**src/rtl/modulator_pkg.sv**
```systemverilog
// Shared sample type for the multiplier -> PWM stream.
package modulator_pkg;

    localparam int unsigned SampleWidth = 8;

    typedef logic [SampleWidth-1:0] sample_t;

endpackage

```
**src/rtl/tick_gen.sv**
```systemverilog
// Prescaler: one-clock tick every Div clocks (every clock when Div == 1).
module tick_gen #(
    parameter int unsigned Div = 1
) (
    input  logic clk_i,
    input  logic rst_ni,
    output logic tick_o
);

    localparam int unsigned CntW = (Div > 1) ? $clog2(Div) : 1;
    localparam logic [CntW-1:0] Last = CntW'(Div - 1);

    logic [CntW-1:0] presc_q, presc_d;

    always_comb begin
        tick_o  = (presc_q == Last);
        presc_d = tick_o ? '0 : presc_q + 1'b1;
    end

    always_ff @(posedge clk_i or negedge rst_ni) begin
        if (!rst_ni) begin
            presc_q <= '0;
        end else begin
            presc_q <= presc_d;
        end
    end

endmodule

```
**src/rtl/pwm_modulator.sv**
```systemverilog
// Turns the sample stream into a PWM level; duty changes only at period wrap.
module pwm_modulator
    import modulator_pkg::*;
#(
    parameter int unsigned Width       = SampleWidth,
    parameter int unsigned PrescaleDiv = 1
) (
    input  logic             clk_i,
    input  logic             rst_ni,
    input  logic [Width-1:0] data_in_i,
    input  logic             data_in_valid_i,
    output logic             modulated_o,
    output logic             period_start_o,
    output logic             overrun_o
);

    logic             tick;
    logic             wrap;
    logic [Width-1:0] cnt_q, cnt_d;
    logic [Width-1:0] duty_q, duty_d;
    logic [Width-1:0] pending_q, pending_d;
    logic             pending_vld_q, pending_vld_d;
    logic             mod_q, mod_d;
    logic             period_start_q, period_start_d;
    logic             overrun_q, overrun_d;

    tick_gen #(
        .Div(PrescaleDiv)
    ) u_tick_gen (
        .clk_i (clk_i),
        .rst_ni(rst_ni),
        .tick_o(tick)
    );

    always_comb begin
        wrap          = tick && (cnt_q == '1);
        cnt_d         = tick ? cnt_q + 1'b1 : cnt_q;
        duty_d        = duty_q;
        pending_d     = pending_q;
        pending_vld_d = pending_vld_q;

        if (wrap && pending_vld_q) begin
            duty_d        = pending_q;
            pending_vld_d = 1'b0;
        end
        // A sample arriving on the wrap clock becomes the next pending value.
        if (data_in_valid_i) begin
            pending_d     = data_in_i;
            pending_vld_d = 1'b1;
        end

        mod_d          = (cnt_q < duty_q);
        period_start_d = wrap;
        overrun_d      = data_in_valid_i && pending_vld_q && !wrap;
    end

    always_ff @(posedge clk_i or negedge rst_ni) begin
        if (!rst_ni) begin
            cnt_q          <= '0;
            duty_q         <= '0;
            pending_q      <= '0;
            pending_vld_q  <= 1'b0;
            mod_q          <= 1'b0;
            period_start_q <= 1'b0;
            overrun_q      <= 1'b0;
        end else begin
            cnt_q          <= cnt_d;
            duty_q         <= duty_d;
            pending_q      <= pending_d;
            pending_vld_q  <= pending_vld_d;
            mod_q          <= mod_d;
            period_start_q <= period_start_d;
            overrun_q      <= overrun_d;
        end
    end

    assign modulated_o    = mod_q;
    assign period_start_o = period_start_q;
    assign overrun_o      = overrun_q;

endmodule

```
**config.mk**
```make
export PLATFORM = ihp-sg13g2
export DESIGN_NAME = pwm_modulator
export DESIGN_NICKNAME = d
export VERILOG_FILES = /design/src/rtl/modulator_pkg.sv /design/src/rtl/tick_gen.sv /design/src/rtl/pwm_modulator.sv
export SDC_FILE = /design/constraint.sdc
export NUM_CORES = 1
export LEC_CHECK = 0
export ABC_CLOCK_PERIOD_IN_PS = 1600
export BUFFER_PORTS_ARGS = -buffer_cell sg13g2_buf_1
export CAP_MARGIN = 20
export CORE_AREA = 18 18 81 84
export CTS_CLUSTER_SIZE = 6
export DETAILED_ROUTE_END_ITERATION = 16
export DIE_AREA = 0 0 99 102
export PLACE_DENSITY = 0.87
export RECOVER_POWER = 25
export SLEW_MARGIN = 20
export SYNTH_ARGS = -nofsm -noshare
export SYNTH_HDL_FRONTEND = slang
export SYNTH_SLANG_ARGS = --single-unit
```
**constraint.sdc**
```tcl
create_clock -name clk_i -period 1.6 [get_ports clk_i]
set_clock_uncertainty 0.05 [all_clocks]
set_input_delay 0 -clock clk_i [delete_from_list [all_inputs] [get_ports clk_i]]
set_output_delay 0 -clock clk_i [all_outputs]
set_load 0.02 [all_outputs]
```
==> flow_summary.json, run 1 <==
{
  "synth_top_area_frac": 0.656,
  "grt-busiest-layer": "Metal2",
  "syn_inst": 88,
  "area_growth_pct": 15.5,
  "grt.metal2_usage": 0.126,
  "gp_congestion": 0.509,
  "dieArea_mm2": 0.0101,
  "cp_cell_sequence": "nand4_1 > nor2_2 > and4_2 > nand2_2 > mux2_1",
  "ant_nets": 0,
  "clk_latency_ns": 0.20,
  "hpwl_um": 2070,
  "min_period_ns": 1.34,
  "antenna_found_initial": 0,
  "yosysTopAreaCell": "dfrbpq_1",
  "vias_per_cell": 5.89,
  "numPortBuffers": 13,
  "synth_commonest_cells": "dfrbpq_1 (28), mux2_1 (16), inv_1 (6), xnor2_1 (6), nand2b_1 (5)",
  "powerDensity_mw_per_mm2": 491,
  "critical_path_class": "flop to flop",
  "status": "completed",
  "cts-root-buf": "buf_2",
  "wl_per_cell_um": 23.2,
  "clock-sinks": 28,
  "fin_nets": 132,
  "initialDrtViolationCount": 53,
  "timing.rr.end": "duty_q[0]$_DFFE_PN0P_",
  "slowest_stage": "dfrbpq_1",
  "power_leakage_nw": 115,
  "rows": 17,
  "dr.pass1.iters": 4,
  "grt_pass1_vias": 733,
  "cp-start-kind": "flop",
  "tightest_slew_ns": 0.208,
  "fin_area_mm2": 0.00241,
  "drt-metal2-wl_um": 1580,
  "fp.coreArea_mm2": 0.00401,
  "yosysMostFrequentCell": "dfrbpq_1",
  "yosysSeqAreaShare": 0.656,
  "synthFlopType": "dfrbpq_1",
  "setup_violations": 0,
  "cts_setup_buffers": 0,
  "drv_fanout": 0,
  "postPlaceCellArea_mm2": 0.00221,
  "wl_metal3_um": 1100,
  "num_tap_cells": 0,
  "cp.arrival_ns": 1.37,
  "cp.depth": 5,
  "grt.total_usage": 0.0451,
  "crit_required_ns": 1.63,
  "crit_fanout": 8,
  "die_w_um": 99,
  "rr_startpoint": "cnt_q[1]$_DFF_PN0_",
  "crit_path_end_kind": "flop",
  "finalWirelength_um": 2760,
  "fin_crit_sh": 0.836,
  "post_synth_num_cell_types": 20,
  "synth_area_mm2": 0.00209,
  "drive_gt1_frac": 0.0672,
  "initial_core_util": 0.521,
  "reg2reg_depth": 5,
  "min_path_type": "primary input to async pin",
  "regToRegSetupSlack_ns": 0.26,
  "cpLargestDelayFamily": "simple AND/OR/NAND/NOR gates",
  "max_cap_viol_count": 0,
  "htreeDepth": 2,
  "critPathBufInv": 0,
  "fmax_mhz": 748,
  "dr_wl_metal4_um": 83,
  "critPathMaxStageDelay_ns": 0.26,
  "clkTransAtPathRegs_ns": 0.07,
  "pin_count": 14,
  "vias": 701,
  "metal3_usage": 0.0609,
  "synth_area_leaders": "dfrbpq_1 (66%), mux2_1 (14%), xnor2_1 (4.2%)",
  "diodes": 0,
  "fp.dieH_um": 102,
  "cts_tree": "built",
  "grt_start_max_net_pins": 9,
  "grtUsagemetal4": 0,
  "hold_viol": 0,
  "drc": 0,
  "relSlewSlack": 0.917,
  "ys_ff_latch": 28,
  "grt_remaining_overflow": 0,
  "synth_fp_nets": 99,
  "ir_worst_vdd_v": 0.00788,
  "cts_max_path_buffers": 2,
  "yosys_warnings": 1,
  "fin_tns_setup_ns": 0,
  "rsz0062_at_grt": "false",
  "maxSlewViolCount": 0,
  "synth_area_per_cell_um2": 23.8,
  "cts_made_buffers": 5,
  "grt_pass1_wl_um": 4830
}
## where the power goes
| group | internal (mW) | total (mW) | switching [mW] |
|---|---|---|---|
| Sequential | 0.942 | 0.949 | 0.00697 |
| Clock | 0.0628 | 0.186 | 0.123 |
| Combinational | 0.0331 | 0.0512 | 0.0180 |
| Total | 1.04 | 1.19 | 0.148 |
## cells by family (layout without fill, tap and decap cells)
kind of cell    Yosys count  after routing  synth area share
mux                      16             16             0.139
xor+xnor                  8              8            0.0556
simple gates             23             23             0.102
compound gates            6              6            0.0286
flops                    28             28             0.656
buf+inv                   7             38            0.0191
## worst max path at each step
stage                  startpoint                    end  slack [ns]
5_1_grt        cnt_q[1]$_DFF_PN0_  duty_q[6]$_DFFE_PN0P_        0.16
4_1_cts        cnt_q[1]$_DFF_PN0_  duty_q[0]$_DFFE_PN0P_        0.25
3_5_place_dp   cnt_q[1]$_DFF_PN0_  duty_q[4]$_DFFE_PN0P_        0.28
3_3_place_gp   cnt_q[1]$_DFF_PN0_  duty_q[1]$_DFFE_PN0P_        0.34
6_report       cnt_q[1]$_DFF_PN0_  duty_q[0]$_DFFE_PN0P_        0.26
2_1_floorplan  cnt_q[1]$_DFF_PN0_  duty_q[2]$_DFFE_PN0P_        0.42
## registers in the layout, indices dropped and copies added (netlist names)
register        count
modulated_o         1
duty_q              8
overrun_o           1
pending_vld_q       1
cnt_q               8
pending_q           8
period_start_o      1
## metal layers
metal   vias up  share of wire
Metal1      392              -
Metal2      288           0.57
Metal3       21           0.40
Metal4        0          0.030
Metal5        -              0
## placed cells by master, fill, tap and decap left out, types with 2 or more instances in the layout
master	n
a22oi_1	3
buf_1	17
buf_2	5
dfrbpq_1	28
dlygate4sd3_1	10
inv_1	6
mux2_1	16
nand2_1	4
nand2b_1	5
nand3_1	3
nand4_1	2
nor2_1	2
o21ai_1	3
xnor2_1	6
xor2_1	2
## timing repair
| action | 4_1_cts | 5_1_grt |
|---|---|---|
| hold buffers | 10 | 0 |
| hold endpoints to repair | 8 | 0 |
| gates resized for setup | 0 | 0 |
## stage by stage
stage	instances	worst slack, ns	total power [mW]	utilization	hold slack (ns)
floorplan	88	0.421	0.980	-	0.0470
detailed placement	104	0.279	1.00	0.551	0.139
finish	119	0.263	1.19	0.602	0.0473
global placement	104	0.337	0.998	0.551	0.137
global route	119	0.156	1.22	0.602	0.0551
CTS	119	0.251	1.19	0.603	0.0467
## final cells by class
type	count	area (um2)
fillers	199	1590
flip-flops and latches	28	1370
multi-input cells	53	679
repair buffers	27	287
clock buffers	5	45.4
inverters	6	32.7
## worst register-to-register path: stages, from the launching register on
cell	delay, ns
dfrbpq_1	0.26
nand4_1	0.21
nor2_2	0.14
and4_2	0.23
nand2_2	0.16
mux2_1	0.17
Power figures use the tool's default switching activity.
==> run 2, diff against run 1 <==
--- a/config.mk
+++ b/config.mk
@@ -5,14 +5,14 @@
 export SDC_FILE = /design/constraint.sdc
 export NUM_CORES = 1
 export LEC_CHECK = 0
-export ABC_CLOCK_PERIOD_IN_PS = 1600
+export ABC_CLOCK_PERIOD_IN_PS = 1100
 export BUFFER_PORTS_ARGS = -buffer_cell sg13g2_buf_1
 export CAP_MARGIN = 20
-export CORE_AREA = 18 18 81 84
+export CORE_MARGIN = 18
+export CORE_UTILIZATION = 50
 export CTS_CLUSTER_SIZE = 6
 export DETAILED_ROUTE_END_ITERATION = 16
-export DIE_AREA = 0 0 99 102
-export PLACE_DENSITY = 0.87
+export PLACE_DENSITY = 0.86
 export RECOVER_POWER = 25
 export SLEW_MARGIN = 20
 export SYNTH_ARGS = -nofsm -noshare
==> constraint.sdc (replaced) <==
create_clock -name clk_i -period 1.1 [get_ports clk_i]
set_clock_uncertainty 0.05 [all_clocks]
set_input_delay 0 -clock clk_i [delete_from_list [all_inputs] [get_ports clk_i]]
set_output_delay 0 -clock clk_i [all_outputs]
set_load 0.02 [all_outputs]
==> flow_summary.json, run 2 (synthesis results as in run 1) <==
{
  "wl_per_cell_um": 20.5,
  "grt.total_usage": 0.0465,
  "final_common_cell": "buf_1",
  "fin_cells": 137,
  "drv_fanout": 0,
  "crit_required_ns": 1.14,
  "finalWirelength_um": 2800,
  "dr_wl_metal4_um": 72,
  "cp-startpoint": "cnt_q[3]$_DFF_PN0_",
  "fp.coreArea_mm2": 0.00389,
  "power_leakage_nw": 101,
  "critPathMaxStageDelay_ns": 0.21,
  "ant_nets": 0,
  "rsz0062_at_grt": "true",
  "cp_cell_sequence": "nand4_1 > nor2_2 > and4_2 > nand2_2 > buf_8 > mux2_1",
  "initialDrtViolationCount": 30,
  "crit_end": "duty_q[0]$_DFFE_PN0P_",
  "drc": 0,
  "fin_crit_sh": 0.997,
  "timing.rr.end": "duty_q[0]$_DFFE_PN0P_",
  "tightest_slew_ns": 0.226,
  "drt-metal2-wl_um": 1580,
  "diodes": 0,
  "pin_count": 14,
  "clock-sinks": 28,
  "layout_common_cells": "buf_1 (34), dfrbpq_1 (25), mux2_1 (16)",
  "relSlewSlack": 0.910,
  "dr.pass1.iters": 4,
  "fin_nets": 147,
  "grt_start_max_net_pins": 9,
  "drive_gt1_frac": 0.0949,
  "whs_ns": 0.0232,
  "dieArea_mm2": 0.0101,
  "slowest_stage": "dfrbpq_1",
  "maxSlewViolCount": 0,
  "p_total_mw": 1.77,
  "reg2reg_depth": 6,
  "num_tap_cells": 0,
  "rows": 16,
  "rr_startpoint": "cnt_q[3]$_DFF_PN0_",
  "gp_congestion": 0.466,
  "cp-start-kind": "flop",
  "cts_made_buffers": 5,
  "initial_core_util": 0.537,
  "clkTransAtPathRegs_ns": 0.08,
  "min_period_ns": 1.10,
  "regToRegSetupSlack_ns": 0.003,
  "vias_per_cell": 5.48,
  "die_w_um": 101,
  "powerDensity_mw_per_mm2": 690,
  "wl_metal3_um": 1150,
  "cts-root-buf": "buf_2",
  "crit_fanout": 8,
  "vias": 751,
  "area_growth_pct": 22.5,
  "cts_tree": "built",
  "reg_top3": "cnt_q x8, duty_q x8, pending_q x8",
  "grt_pass1_vias": 836,
  "dp.cells": 113,
  "htreeDepth": 2,
  "cts_max_path_buffers": 2,
  "numPortBuffers": 13,
  "ir_worst_vdd_v": 0.00714,
  "grt_pass1_wl_um": 4880,
  "min_path_type": "primary input to async pin",
  "fillers": 176,
  "setup_violations": 0,
  "cp.arrival_ns": 1.14,
  "fp.dieH_um": 101,
  "clk_latency_ns": 0.20,
  "antenna_found_initial": 0,
  "grt_remaining_overflow": 0,
  "hpwl_um": 2080,
  "fmax_mhz": 911,
  "crit_path_end_kind": "flop",
  "max_cap_viol_count": 0,
  "hold_viol": 0,
  "critical_path_class": "flop to flop",
  "status": "completed"
}
run 2: changes by cell type in the layout (fill, tap and decap cells not counted):
cell	previous run	this run
buf_8	0	1
dfrbpq_1	28	25
buf_1	17	34
buf_2	5	6
dfrbpq_2	0	3
dlygate4sd3_1	10	9
run 2: critical path: cells and delay by family, from the launching register on:
family        cells  cell delay (ns)
buf+inv           1             0.09
flops             1             0.21
simple gates      4             0.50
mux               1             0.13
run 2: power by group:
group	switching (mW)	internal, mW
sequential	0.00963	1.37
clock	0.195	0.122
combinational	0.0261	0.0436
run 2: how the worst min path moves through the flow:
stage                            start                  endpoint  slack (ns)  cells after the start
after global routing            rst_ni        cnt_q[4]$_DFF_PN0_        0.02                      1
after floorplan                 rst_ni        cnt_q[3]$_DFF_PN0_        0.05                      0
final                           rst_ni        cnt_q[4]$_DFF_PN0_        0.02                      1
after global placement    data_in_i[2]  pending_q[2]$_DFFE_PN0P_        0.14                      2
after detailed placement  data_in_i[5]  pending_q[5]$_DFFE_PN0P_        0.14                      2
after CTS                       rst_ni        cnt_q[4]$_DFF_PN0_        0.02                      1
run 2: layout make-up:
cell class | count | area, um2 | share of cell area
flip-flops and latches | 28 | 1380 | 0.538
multi-input cells | 53 | 679 | 0.265
repair buffers | 42 | 405 | 0.158
clock buffers | 8 | 67.1 | 0.0262
inverters | 6 | 32.7 | 0.0128
run 2: what timing repair did:
item / in CTS / in global routing
endpoints found under the setup margin: 8 / 13
hold buffers: 9 / 0
pin swaps: 3 / 4
setup buffers: 10 / 2
gates resized for setup: 0 / 1
hold endpoints to repair: 10 / 0
gates cloned: 0 / 0
run 2: per-stage QoR:
| step | util | setup TNS [ns] | area [um2] | setup slack (ns) |
|---|---|---|---|---|
| after floorplan | - | -0.233 | 2100 | -0.0292 |
| final | 0.658 | 0 | 2560 | 0.00281 |
| after CTS | 0.659 | -0.150 | 2560 | -0.0298 |
| after global routing | 0.658 | -0.600 | 2560 | -0.0803 |
| after global placement | 0.585 | 0 | 2280 | 0.0197 |
| after detailed placement | 0.585 | -0.0759 | 2280 | -0.0182 |
run 2: metal layers:
metal	GRT usage	share of wire	up-vias
Metal5	0	0	-
Metal4	0.00297	0.026	0
Metal3	0.0660	0.41	13
Metal2	0.125	0.56	319
Metal1	-	-	419
==> run 3, diff against run 2 <==
--- a/config.mk
+++ b/config.mk
@@ -5,14 +5,14 @@
 export SDC_FILE = /design/constraint.sdc
 export NUM_CORES = 1
 export LEC_CHECK = 0
-export ABC_CLOCK_PERIOD_IN_PS = 1100
+export ABC_CLOCK_PERIOD_IN_PS = 1200
 export BUFFER_PORTS_ARGS = -buffer_cell sg13g2_buf_1
 export CAP_MARGIN = 20
-export CORE_MARGIN = 18
-export CORE_UTILIZATION = 50
+export CORE_AREA = 18 18 81 84
 export CTS_CLUSTER_SIZE = 6
 export DETAILED_ROUTE_END_ITERATION = 16
-export PLACE_DENSITY = 0.86
+export DIE_AREA = 0 0 99 102
+export PLACE_DENSITY = 0.87
 export RECOVER_POWER = 25
 export SLEW_MARGIN = 20
 export SYNTH_ARGS = -nofsm -noshare
==> constraint.sdc (replaced) <==
create_clock -name clk_i -period 1.2 [get_ports clk_i]
set_clock_uncertainty 0.05 [all_clocks]
set_input_delay 0 -clock clk_i [delete_from_list [all_inputs] [get_ports clk_i]]
set_output_delay 0 -clock clk_i [all_outputs]
set_load 0.02 [all_outputs]
==> flow_summary.json, run 3 (synthesis results as in run 1) <==
{
  "cpLargestDelayFamily": "simple AND/OR/NAND/NOR gates",
  "cp-start-kind": "flop",
  "area_growth_pct": 19.2,
  "switchingPower_uw": 201,
  "maxSlewViolCount": 0,
  "cts_made_buffers": 5,
  "dieArea_mm2": 0.0101,
  "p_total_mw": 1.58,
  "fmax_mhz": 892,
  "cts-root-buf": "buf_2",
  "critPathBufInv": 1,
  "clk_latency_ns": 0.20,
  "whs_ns": 0.0533,
  "vias_per_cell": 5.59,
  "grt_remaining_overflow": 0,
  "dr_wl_metal4_um": 21,
  "gp_congestion": 0.508,
  "fin_crit_sh": 0.934,
  "dp_slack_ns": -0.0321,
  "min_path_type": "primary input to async pin",
  "fp.coreArea_mm2": 0.00401,
  "antenna_found_initial": 0,
  "relSlewSlack": 0.915,
  "tightest_slew_ns": 0.213,
  "power_leakage_nw": 112,
  "pin_count": 14,
  "seq_power_share": 0.798,
  "htreeDepth": 2,
  "ir_worst_vdd_v": 0.00713,
  "layout_common_cells": "dfrbpq_1 (26), buf_1 (25), mux2_1 (16)",
  "cp_cell_sequence": "nand4_1 > nor2_2 > and4_2 > nand2_2 > buf_1 > mux2_1",
  "min_period_ns": 1.12,
  "final_common_cell": "dfrbpq_1",
  "vias": 715,
  "ant_nets": 0,
  "crit_fanout": 3,
  "dr.pass1.iters": 4,
  "hpwl_um": 2130,
  "fin_nets": 141,
  "initial_core_util": 0.521,
  "drt-metal2-wl_um": 1810,
  "cts_max_path_buffers": 2,
  "combPwrFrac": 0.043,
  "fp.dieH_um": 102,
  "clkTransAtPathRegs_ns": 0.07,
  "rows": 17,
  "critical_path_class": "flop to flop",
  "rsz0062_at_grt": "true",
  "die_w_um": 99,
  "status": "completed",
  "worst_slack_ns": 0.0795,
  "hold_viol": 0,
  "critPathMaxStageDelay_ns": 0.21,
  "grt_start_max_net_pins": 9,
  "cts_tree": "built",
  "grt_pass1_vias": 755,
  "slowest_stage": "dfrbpq_2",
  "clock-sinks": 28,
  "diodes": 0,
  "finalWirelength_um": 2870,
  "wl_per_cell_um": 22.4,
  "cp.arrival_ns": 1.15,
  "drv_fanout": 0,
  "num_tap_cells": 0,
  "crit_required_ns": 1.23,
  "powerDensity_mw_per_mm2": 636,
  "drc": 0,
  "reg_top3": "cnt_q x8, duty_q x8, pending_q x8",
  "p_clk_frac": 0.159,
  "grt_pass1_wl_um": 4830,
  "grt.total_usage": 0.0463,
  "max_cap_viol_count": 0,
  "crit_path_end_kind": "flop",
  "setup_violations": 0,
  "drive_gt1_frac": 0.0859,
  "initialDrtViolationCount": 39,
  "numPortBuffers": 13,
  "p_int_mw": 1.38,
  "switching_share": 0.127,
  "wl_metal3_um": 1030
}
run 3: cell count changes in the layout (fill, tap and decap cells not counted), sizes merged:
cell / previous run / this run
dlygate4sd3: 9 / 10
buf: 41 / 31
run 3: what timing repair did:
item	in CTS	in global routing
setup buffers	1	4
pin swaps	1	3
setup endpoints to repair	8	8
gates resized for setup	0	2
hold endpoints to repair	8	0
hold buffers	10	0
run 3: power groups by stage:
stage          registers [mW]  logic (mW)  clock network [mW]
2_1_floorplan            1.29      0.0208                   0
3_3_place_gp             1.29      0.0426                   0
3_5_place_dp             1.29      0.0450                   0
4_1_cts                  1.26      0.0679               0.261
5_1_grt                  1.26      0.0744               0.293
6_report                 1.27      0.0683               0.251
run 3: path summary, 6_finish.rpt:
| kind | startpoint | endpoint | slack, ns | depth (start not counted) |
|---|---|---|---|---|
| setup / recovery | cnt_q[3]$_DFF_PN0_ | duty_q[5]$_DFFE_PN0P_ | 0.08 | 6 |
| hold / removal | rst_ni | cnt_q[7]$_DFF_PN0_ | 0.05 | 1 |
| setup reg to reg | cnt_q[3]$_DFF_PN0_ | duty_q[5]$_DFFE_PN0P_ | 0.08 | 6 |
| hold reg to reg | cnt_q[7]$_DFF_PN0_ | cnt_q[7]$_DFF_PN0_ | 0.27 | 1 |
| max in group asynchronous | rst_ni | pending_q[7]$_DFFE_PN0P_ | 0.76 | 2 |
| min in group clk_i | data_in_valid_i | overrun_o$_DFF_PN0_ | 0.13 | 3 |
run 3: metal layers:
metal	track usage	up-vias	share of wire
Metal1	-	403	-
Metal4	0	0	0.0073
Metal3	0.0613	6	0.36
Metal5	0	-	0
Metal2	0.131	306	0.63
run 3: per-stage QoR:
step | utilization | cells | instance area [um2] | TNS (ns)
2_1_floorplan | - | 88 | 2090 | 0
3_3_place_gp | 0.557 | 108 | 2240 | 0
3_5_place_dp | 0.557 | 108 | 2240 | -0.186
4_1_cts | 0.611 | 124 | 2450 | 0
5_1_grt | 0.621 | 128 | 2490 | -0.238
6_report | 0.621 | 128 | 2490 | 0
run 3: layout make-up:
class	instances	area [um2]
repair buffers	36	359
clock buffers	5	45.4
inverters	6	32.7
flip-flops and latches	28	1380
multi-input cells	53	679
fillers	186	1520
